===== src/rtl/bit_reg_reader.sv =====
// Snapshots a bank of one-bit register outputs on start and shifts them out,
// one bit per accepted valid/ready transfer, from a private copy of the bank.
module bit_reg_reader #(
    parameter int N         = 8,
    parameter bit MSB_FIRST = 1'b1
) (
    input  logic         clk,
    input  logic         rst_n,
    input  logic         start,
    input  logic [N-1:0] reg_bits,
    output logic         ser_out,
    output logic         ser_valid,
    input  logic         ser_ready,
    output logic         busy,
    output logic         done
);

    localparam int CW = (N > 1) ? $clog2(N) : 1;

    localparam logic [1:0] ST_IDLE  = 2'd0;
    localparam logic [1:0] ST_SHIFT = 2'd1;
    localparam logic [1:0] ST_DONE  = 2'd2;

    localparam logic [CW-1:0] CNT_LAST = CW'(N - 1);

    logic [1:0]    r_state;
    logic [N-1:0]  r_snap;
    logic [CW-1:0] r_cnt;

    logic [N-1:0]  w_ordered;
    logic          w_xfer;

    // Reorder the snapshot once so the counter always indexes the next bit out.
    generate
        for (genvar gi = 0; gi < N; gi++) begin : g_order
            if (MSB_FIRST) begin : g_msb
                assign w_ordered[gi] = r_snap[N-1-gi];
            end else begin : g_lsb
                assign w_ordered[gi] = r_snap[gi];
            end
        end
    endgenerate

    assign w_xfer = ser_valid & ser_ready;

    always_ff @(posedge clk or negedge rst_n) begin
        if (!rst_n) begin
            r_state <= ST_IDLE;
            r_snap  <= '0;
            r_cnt   <= '0;
        end else begin
            case (r_state)
                ST_IDLE: begin
                    if (start) begin
                        r_snap  <= reg_bits;
                        r_cnt   <= '0;
                        r_state <= ST_SHIFT;
                    end
                end
                ST_SHIFT: begin
                    if (w_xfer) begin
                        if (r_cnt == CNT_LAST) begin
                            r_state <= ST_DONE;
                        end else begin
                            r_cnt <= r_cnt + 1'b1;
                        end
                    end
                end
                ST_DONE: begin
                    r_state <= ST_IDLE;
                end
                default: begin
                    r_state <= ST_IDLE;
                end
            endcase
        end
    end

    // Outputs decode straight from state so reset clears them without a clock.
    assign ser_valid = (r_state == ST_SHIFT);
    assign busy      = (r_state == ST_SHIFT) || (r_state == ST_DONE);
    assign done      = (r_state == ST_DONE);
    assign ser_out   = ser_valid & w_ordered[r_cnt];

endmodule


===== config.mk =====
export PLATFORM = asap7
export DESIGN_NAME = bit_reg_reader
export DESIGN_NICKNAME = d
export VERILOG_FILES = /design/src/rtl/bit_reg_reader.sv
export SDC_FILE = /design/constraint.sdc
export NUM_CORES = 1
export LEC_CHECK = 0
export BUFFER_PORTS_ARGS = -buffer_cell BUFx2_ASAP7_75t_R
export CORE_MARGIN = 1.2
export CORE_UTILIZATION = 58
export CORNER = BC
export CTS_BUF_LIST = BUFx4_ASAP7_75t_R BUFx8_ASAP7_75t_R BUFx16f_ASAP7_75t_R
export DETAILED_ROUTE_END_ITERATION = 6
export PLACE_DENSITY_LB_ADDON = 0.08
export SLEW_MARGIN = 25
export SYNTH_ARGS = -nofsm -noshare
export SYNTH_HDL_FRONTEND = slang
export SYNTH_SLANG_ARGS = --single-unit

===== constraint.sdc =====
# times in ps, capacitances in fF
create_clock -name clk -period 280 [get_ports clk]
set_input_delay 14 -clock clk [delete_from_list [all_inputs] [get_ports clk]]
set_output_delay 14 -clock clk [all_outputs]
set_load 0.5 [all_outputs]

After elaboration in Yosys (flattened, before gate mapping)

Index checks and enable logic that the tools add are counted.

Flip-flop bits (word level): 13
Bits of input ports: 12
Output and inout port bits: 4
Word-level logic and storage cells: 30

Add/subtract/negate cells: 1
Order comparisons: 1
Eq/ne operators: 7
Mux-type cells: 10
Bitwise operators: 2
Reduce and logical (&&, ||, !) cells: 6

Operators by type and width:

| cell                  | count |
|---|---|
| $mux W3               | 3 |
| $mux W2               | 3 |
| $pmux W3 S2           | 1 |
| $lt A3 B4 Y1 const B  | 1 |
| $ne A2 B1 Y1 const B  | 2 |
| $ne A2 B2 Y1 const B  | 2 |
| $pmux W2 S2           | 1 |
| $reduce_and A4 Y1     | 1 |
| $add A3 B1 Y3 const B | 1 |
| $bmux W1 S3           | 1 |
| $eq A3 B3 Y1 const B  | 1 |
| $reduce_and A3 Y1     | 1 |
| $and A1 B1 Y1         | 2 |
| $eq A2 B1 Y1 const B  | 1 |
| $eq A2 B2 Y1 const B  | 1 |
| $logic_not A2 Y1      | 1 |
| $reduce_and A2 Y1     | 1 |
| $reduce_bool A2 Y1    | 1 |
| $logic_or A1 B1 Y1    | 1 |
| $mux W1               | 1 |

Longest topological paths before layout

Gate-level depths: netlist of the first run.

Depth in word-level cells: 4
Depth in mapped cells: 6
Depth with buffers taken out: 4

Worst setup path after synthesis of the first run

No wires, ideal clock.

Path type: reg2reg
Start point: reg r_state[0]
End point: reg r_cnt[1]
Library setup time: 8.4 ps
Arrival: 127.5 ps
Data required time: 271.6 ps
Slack: 144.1 ps
Stages on the path, launching flop included: 5
Path buffers: 0
Clock period less this slack: 135.9 ps
Cell sequence: DFFASRHQNx1 AND2x2 AO21x1 NAND3x1 AOI211x1

Cells in the longest elaborated chain, start to end: 4
Elaborated cells between the ends (all ways): 9
Those cells by class: 4 x eq/ne; 1 x mux; 1 x bitwise; 3 x reduce/logical

Ends and longest elaborated chain:

| element                            | line   | RTL |
|---|---|---|
| from (decl)                        | 26     | `logic [1:0] r_state;` |
| from (signal assigned)             | 48     | `r_state <= ST_IDLE;` |
| from (signal assigned)             | 57     | `r_state <= ST_SHIFT;` |
| from (signal assigned)             | 63     | `r_state <= ST_DONE;` |
| $eq A2 B1 Y1                       | 52, 80 |  |
| $and A1 B1 Y1                      | 44     | `assign w_xfer = ser_valid & ser_ready;` |
| $ne A2 B1 Y1 (no source line)      | n/a    |  |
| $reduce_and A4 Y1 (no source line) | n/a    |  |
| to (signal assigned)               | 65     | `r_cnt <= r_cnt + 1'b1;` |
| to (decl)                          | 28     | `logic [CW-1:0] r_cnt;` |

Several ways; a longest one is shown, not always the timed one.
A chain may end at the register's enable or synchronous reset.

Worst setup path after layout of the first run

Start point: reg r_cnt[0]
End point: out ser_out

Cells in the longest elaborated chain, start to end: 3

Ends and longest elaborated chain:

| element                       | line | RTL |
|---|---|---|
| $bmux W1 S3                   | 83   | `assign ser_out = ser_valid & w_ordered[r_cnt];` |
| $mux W1 (not written as such) | 83   |  |
| $and A1 B1 Y1                 | 83   |  |
| to (decl)                     | 11   | `output logic ser_out,` |

Every way passes these cells. The select of a mux whose other input is x is not followed.

==> metrics.md, run 1 <==
| Metric | Value |
|---|---|
| Top-count cell post-synth | DFFASRHQNx1 |
| Synthesized flop and latch total | 13 |
| Yosys top cell area share | a little under half |
| Floorplan core area | 17.1 um^2 |
| Dpl hpwl | 134 um |
| Post-CTS Setup Repair Bufs | 0 |
| Worst R2R Start | r_state[1] |
| Tmin final | about 210 ps |
| Die area | 44.4 um^2 |
| Drc violations | 0 |
| CTS tree | done |
| XOR/XNOR share of the synthesized area | 0% |
| Crit start category | flop |
| Status | completed |
| # fillers | 95 |
| Largest net degree at the start of global routing | 17 |
| Post-synthesis sequential area ratio | 46.7% |
| Total GRT Usage | under 10% |
| H-tree Lvls | 1 |
| Drt pass-1 iters | 2 |
| Max VDD drop | 6.43 mV |
| Fin area | around 13 um^2 |
| Final setup TNS | 0 ps |
| # diodes | 0 |
| Clock root cell | BUFx4 |
| First-pass GRT wire length | 296 um |
| Worst-margin pin slew | 98.4 ps |
| FMAX | 4750 MHz |
| R2R cell count | 3 |
| Die Span X | 6.67 um |
| Worst min-delay path class | primary input to flop |
| Worst hold path depth | 3 |
| Simple-Gate Fraction of Synth Area | 26.0% |
| Synth-to-Final Area Change | 27.6% |
| CP max FO | 10 |
| Post-synthesis compound-gate area fraction | roughly 17% |
| WL final | 176 um |
| Commonest cells post-synth | DFFASRHQNx1, INVx1, NOR2x1, AND2x2, AO21x1 |
| Clock Latency Late Sink | 36 ps |
| Power Total | ~0.00038 W |
| Cell with the largest stage delay on the worst path | DFFASRHQNx1 |
| Setup crit end kind | primary output |
| Worst r2r dst | r_snap[0] |
| Initial core utilization | 61.9% |
| Number of max-cap violations | 0 |
| Largest family of logic cells by synthesized area | simple AND/OR/NAND/NOR gates |
| Vias in the first global route | 708 |
| R2R setup slack | 103 ps |
| Cell Chain, Critical Path | INVx1 -> AOI21x1 -> OR3x1 -> AND4x1 -> BUFx2 |
| Final setup violation count | 0 |
| Lkg Pwr | 6.21 nW |
| Post-place instance area | 12.4 um^2 |
| Row count | 15 |
| Unrepaired setup endpoints after global routing | false |
| Die Ht | ~6.7 um |
| Total gr overflow | 0 |
| Num CTS Buffers | 3 |
| Crit path DAT | 197 ps |
| Synthesized area | between 10 and 15 um^2 |
| Routed vias | between 700 and 800 |
| Kind of critical path | flop to primary output |
| Drt wl/cell | 1.26 um |
| Antenna viol nets, final | 0 |
| Synth Flop Type | DFFASRHQNx1 |
| Worst Hold End | r_snap[0] |
| IO Pins | 16 |
| Min-delay src | reg_bits[0] |
| WP data required | 266 ps |
| Syn Inst Count | 74 |
| Synth cell types | 21 |
| Clock sink count | 13 |
| Synth area leader | DFFASRHQNx1 |
| Fraction of registers with async set/reset | 100% |
| Post-synthesis adder-cell area fraction | 0% |
| Final Max Tran Viols | 0 |
| Clock buffer depth | 2 |
| Power Dens Cells | 28200 mW/mm^2 |
| Rel. slew slack | 69.3% |
| Number of port buffers | 15 |
| 1st-iter DRT viols | 40 |
| Clk_skew | 1.35 ps |
| Synth top area cells | DFFASRHQNx1, NOR2x1, AND2x2 |
| Vias per cell | 5.49 |
| Syn. warnings | 1 |
| Tcrit/Tclk final | about three quarters |
| PostCTS Resize Cnt | 0 |
| Routability cong. | 0.507 |
| NumNets Final | 123 |
| Final-report hold violation count | 0 |
| Share of post-route cells with drive strength above 1 | 39.1% |
| Max incr delay on CP | 66 ps |
| Syn_area_per_cell | 0.143 um^2 |
| Clock transition at path regs | 13 ps |
[power by group]
part,switching (W),internal (W),leakage (nW)
logic,0.0000751,0.0000969,4.42
registers,0.0000371,0.000114,1.48
clock network,0.0000230,0.0000340,0.304
total,0.000135,0.000245,6.21
[cell families after synthesis]
group,after synthesis
simple gates,30
compound gates,17
flops,13
buf+inv,13
other cells,1
[metal layers]
metal  global-route usage (%)  up-vias  wire (um)  share of wire (%)
M7                          0        -          0                  0
M6                          0        0          0                  0
M5                       3.29        0         10                5.7
M4                       2.33       15         18                 10
M3                       10.7       54         85                 48
M2                       10.7      397         63                 36
M1                          -      302          -                  -
[metrics by stage]
step	instances	hold slack, ps	util [%]	setup slack (ps)
after global routing	140	1.02	79.0	61.3
after floorplan	86	-2.90	-	144
final	140	1.40	79.0	69.4
after CTS	140	1.38	79.0	69.1
after global placement	127	18.4	72.7	108
after detailed placement	127	18.5	72.7	107
[cell type report]
| class | count | area [um^2] | share of cell area, % |
|---|---|---|---|
| flip-flops and latches | 13 | 4.93 | 36.6 |
| multi-input cells | 47 | 4.55 | 33.8 |
| repair buffers | 24 | 1.75 | 13.0 |
| well taps | 30 | 0.875 | 6.49 |
| tie cells | 13 | 0.569 | 4.22 |
| clock buffers | 4 | 0.408 | 3.03 |
| inverters | 9 | 0.394 | 2.92 |
[critical path: cells and delay by family, from the launching register on]
family / cells / cell delay, ps
compound gates: 1 / 12
buf+inv: 2 / 45
flops: 1 / 66
simple gates: 2 / 35
[flip-flops by register name (all words and copies together), names as in the netlist]
signal   cells
r_cnt        3
r_snap       8
r_state      2
[what timing repair did]
item,CTS,global route
hold endpoints to repair,20,0
hold buffers,9,0
endpoints found under the setup margin,0,0
[how the worst max path moves through the flow]
stage,from,cells after the start,end
2_1_floorplan,r_state[0],4,r_cnt[1]
3_3_place_gp,r_state[1],3,r_snap[2]
3_5_place_dp,r_state[1],3,r_snap[2]
4_1_cts,r_cnt[0],5,ser_out
5_1_grt,r_cnt[0],5,ser_out
6_report,r_cnt[0],5,ser_out
[cells in the final DEF, fill, tap and decap left out, drive strengths merged, types with 3 or more instances in the layout]
cell | netlist | final
AOI21 | 3 | 3
TIEHI | 1 | 13
INV | 9 | 9
NOR2 | 8 | 8
AND4 | 3 | 3
DFFASRHQN | 13 | 13
AND2 | 7 | 7
AO21 | 9 | 9
OR3 | 5 | 5
BUF | 4 | 28
No activity file was read; power rests on OpenSTA's default activity.
==> run 2, diff against run 1 <==
Settings changed: CORE_UTILIZATION 58 to 48.
Clock period 280 ps to 185 ps, I/O delays scaled along.
==> metrics.md, run 2 (synthesis results as in run 1) <==
| Metric | Value |
|---|---|
| CTS tree | done |
| Max VDD drop | 11.7 mV |
| Worst-case hold slack | 1.86 ps |
| Total GRT Usage | under 10% |
| FMAX | 5410 MHz |
| R2R cell count | 4 |
| Biggest register | r_snap |
| Kind of critical path | flop to primary output |
| NetSw | 0.000216 W |
| Clk pwr share | 14.1% |
| Number of max-cap violations | 0 |
| Sequential power share | 34.6% |
| Antenna viol nets, final | 0 |
| WL final | about 200 um |
| Final setup violation count | 0 |
| Tmin final | 185 ps |
| Die Ht | just over 7 um |
| Clock sink count | 13 |
| CP max FO | 5 |
| Clock root cell | BUFx4 |
| Final WS setup | 0.0169 ps |
| Worst-margin pin slew | 43.1 ps |
| Max FFs per register | 8 |
| Crit start category | flop |
| Lkg Pwr | 7.12 nW |
| Clock Latency Late Sink | roughly 36 ps |
| Dpl hpwl | 139 um |
| Biggest regs | r_snap x8, r_cnt x3, r_state x2 |
| Num CTS Buffers | 3 |
| Status | completed |
| Synth-to-Final Area Change | 39.5% |
| Clk_skew | 1.36 ps |
| Power Dens Cells | 41800 mW/mm^2 |
| 1st-iter DRT viols | 11 |
| Floorplan core area | approximately 20 um^2 |
| Clock buffer depth | 2 |
| Setup crit end kind | primary output |
| # diodes | 0 |
| Rel. slew slack | 86.5% |
| Crit path DAT | 176 ps |
| Vias in the first global route | 816 |
| Commonest non-fill, non-tap cell in the layout | BUFx2 |
| Commonest cells after routing, fill and taps aside | BUFx2, DFFASRHQNx1, TIEHIx1 |
| Switching part of the total | between 30% and 40% |
| Vias per cell | 5.15 |
| H-tree Lvls | 1 |
| Number of port buffers | 15 |
| Share of post-route cells with drive strength above 1 | between 40% and 50% |
| NumNets Final | between 100 and 150 |
| Drc violations | 0 |
| Drt wl/cell | 1.25 um |
| Tcrit/Tclk final | roughly 100% |
| Row count | 16 |
| Final-report hold violation count | 0 |
| Initial core utilization | a little over half |
| Power Total | 0.000615 W |
| Final core utilization | between 70% and 80% |
| Unrepaired setup endpoints after global routing | true |
| Combinational Power Share | 51.3% |
| Worst min-delay path class | primary input to flop |
| Die Span X | 7.09 um |
| Final Max Tran Viols | 0 |
| # fillers | approximately 110 |
| First-pass GRT wire length | 354 um |
| Pre-CTS WS | between 20 and 25 ps |
| Routability cong. | about 0.46 |
| Clock transition at path regs | 13 ps |
| Die area | 50.3 um^2 |
| Drt pass-1 iters | 2 |
| Largest net degree at the start of global routing | 14 |
| IO Pins | 16 |
| Worst hold path depth | 4 |
| Total gr overflow | 0 |
| WP data required | 176 ps |
| Routed vias | 809 |
| Pint | 0.000399 W |
[run 2: power by group through the flow]
stage / Clock (W) / Combinational, W / Sequential (W)
global route: 0.0000926 / 0.000333 / 0.000216
CTS: 0.0000863 / 0.000312 / 0.000212
floorplan: 0 / 0.000253 / 0.000212
finish: 0.0000865 / 0.000316 / 0.000213
global placement: 0 / 0.000258 / 0.000231
detailed placement: 0 / 0.000262 / 0.000230
[run 2: final cells by class]
cell class | count | area (um^2) | area share (%)
Tap cell | 32 | 0.933 | 6.34
Inverter | 9 | 0.394 | 2.67
Clock buffer | 4 | 0.408 | 2.77
Timing Repair Buffer | 39 | 2.95 | 20.0
Multi-Input combinational cell | 47 | 4.55 | 30.9
Tie cell | 13 | 0.569 | 3.86
Sequential cell | 13 | 4.93 | 33.5
[run 2: critical path, stage by stage (launching register included)]
cell,delay [ps]
DFFASRHQNx1,43
BUFx3,18
NAND2x1,6
OA211x2,26
OR3x1,20
AND4x1,12
BUFx3,12
[run 2: metal layers]
layer | global-route usage (%) | routed length (um) | up-vias
M7 | 0 | 0 | -
M6 | 0 | 0 | 0
M5 | 2.05 | 6 | 0
M4 | 2.58 | 17 | 9
M3 | 11.4 | 100 | 39
M2 | 11.3 | 72 | 429
M1 | - | - | 332
[run 2: worst paths after layout]
path / start / to / slack [ps]
min in group asynchronous: rst_n / r_state[0] / 8
setup reg to reg: r_state[0] / r_cnt[1] / 36
hold / removal: ser_ready / r_state[0] / 2
max in group asynchronous: rst_n / r_state[1] / 165
hold reg to reg: r_snap[2] / r_snap[2] / 49
setup / recovery: r_cnt[0] / ser_out / 0.02
[run 2: timing repair]
| item | 4_1_cts | 5_1_grt |
|---|---|---|
| resized for setup | 0 | 1 |
| hold buffers | 18 | 0 |
| pin swaps | 0 | 3 |
| setup buffers | 4 | 0 |
| hold endpoints to repair | 23 | 0 |
| setup endpoints to repair | 1 | 1 |
[run 2: through the flow]
stage	instances	cell area (um^2)	setup TNS (ps)
after floorplan	86	11.1	0
after global placement	131	12.6	0
after detailed placement	131	12.6	0
after CTS	157	14.7	0
after global routing	157	14.7	-5.22
final	157	14.7	0
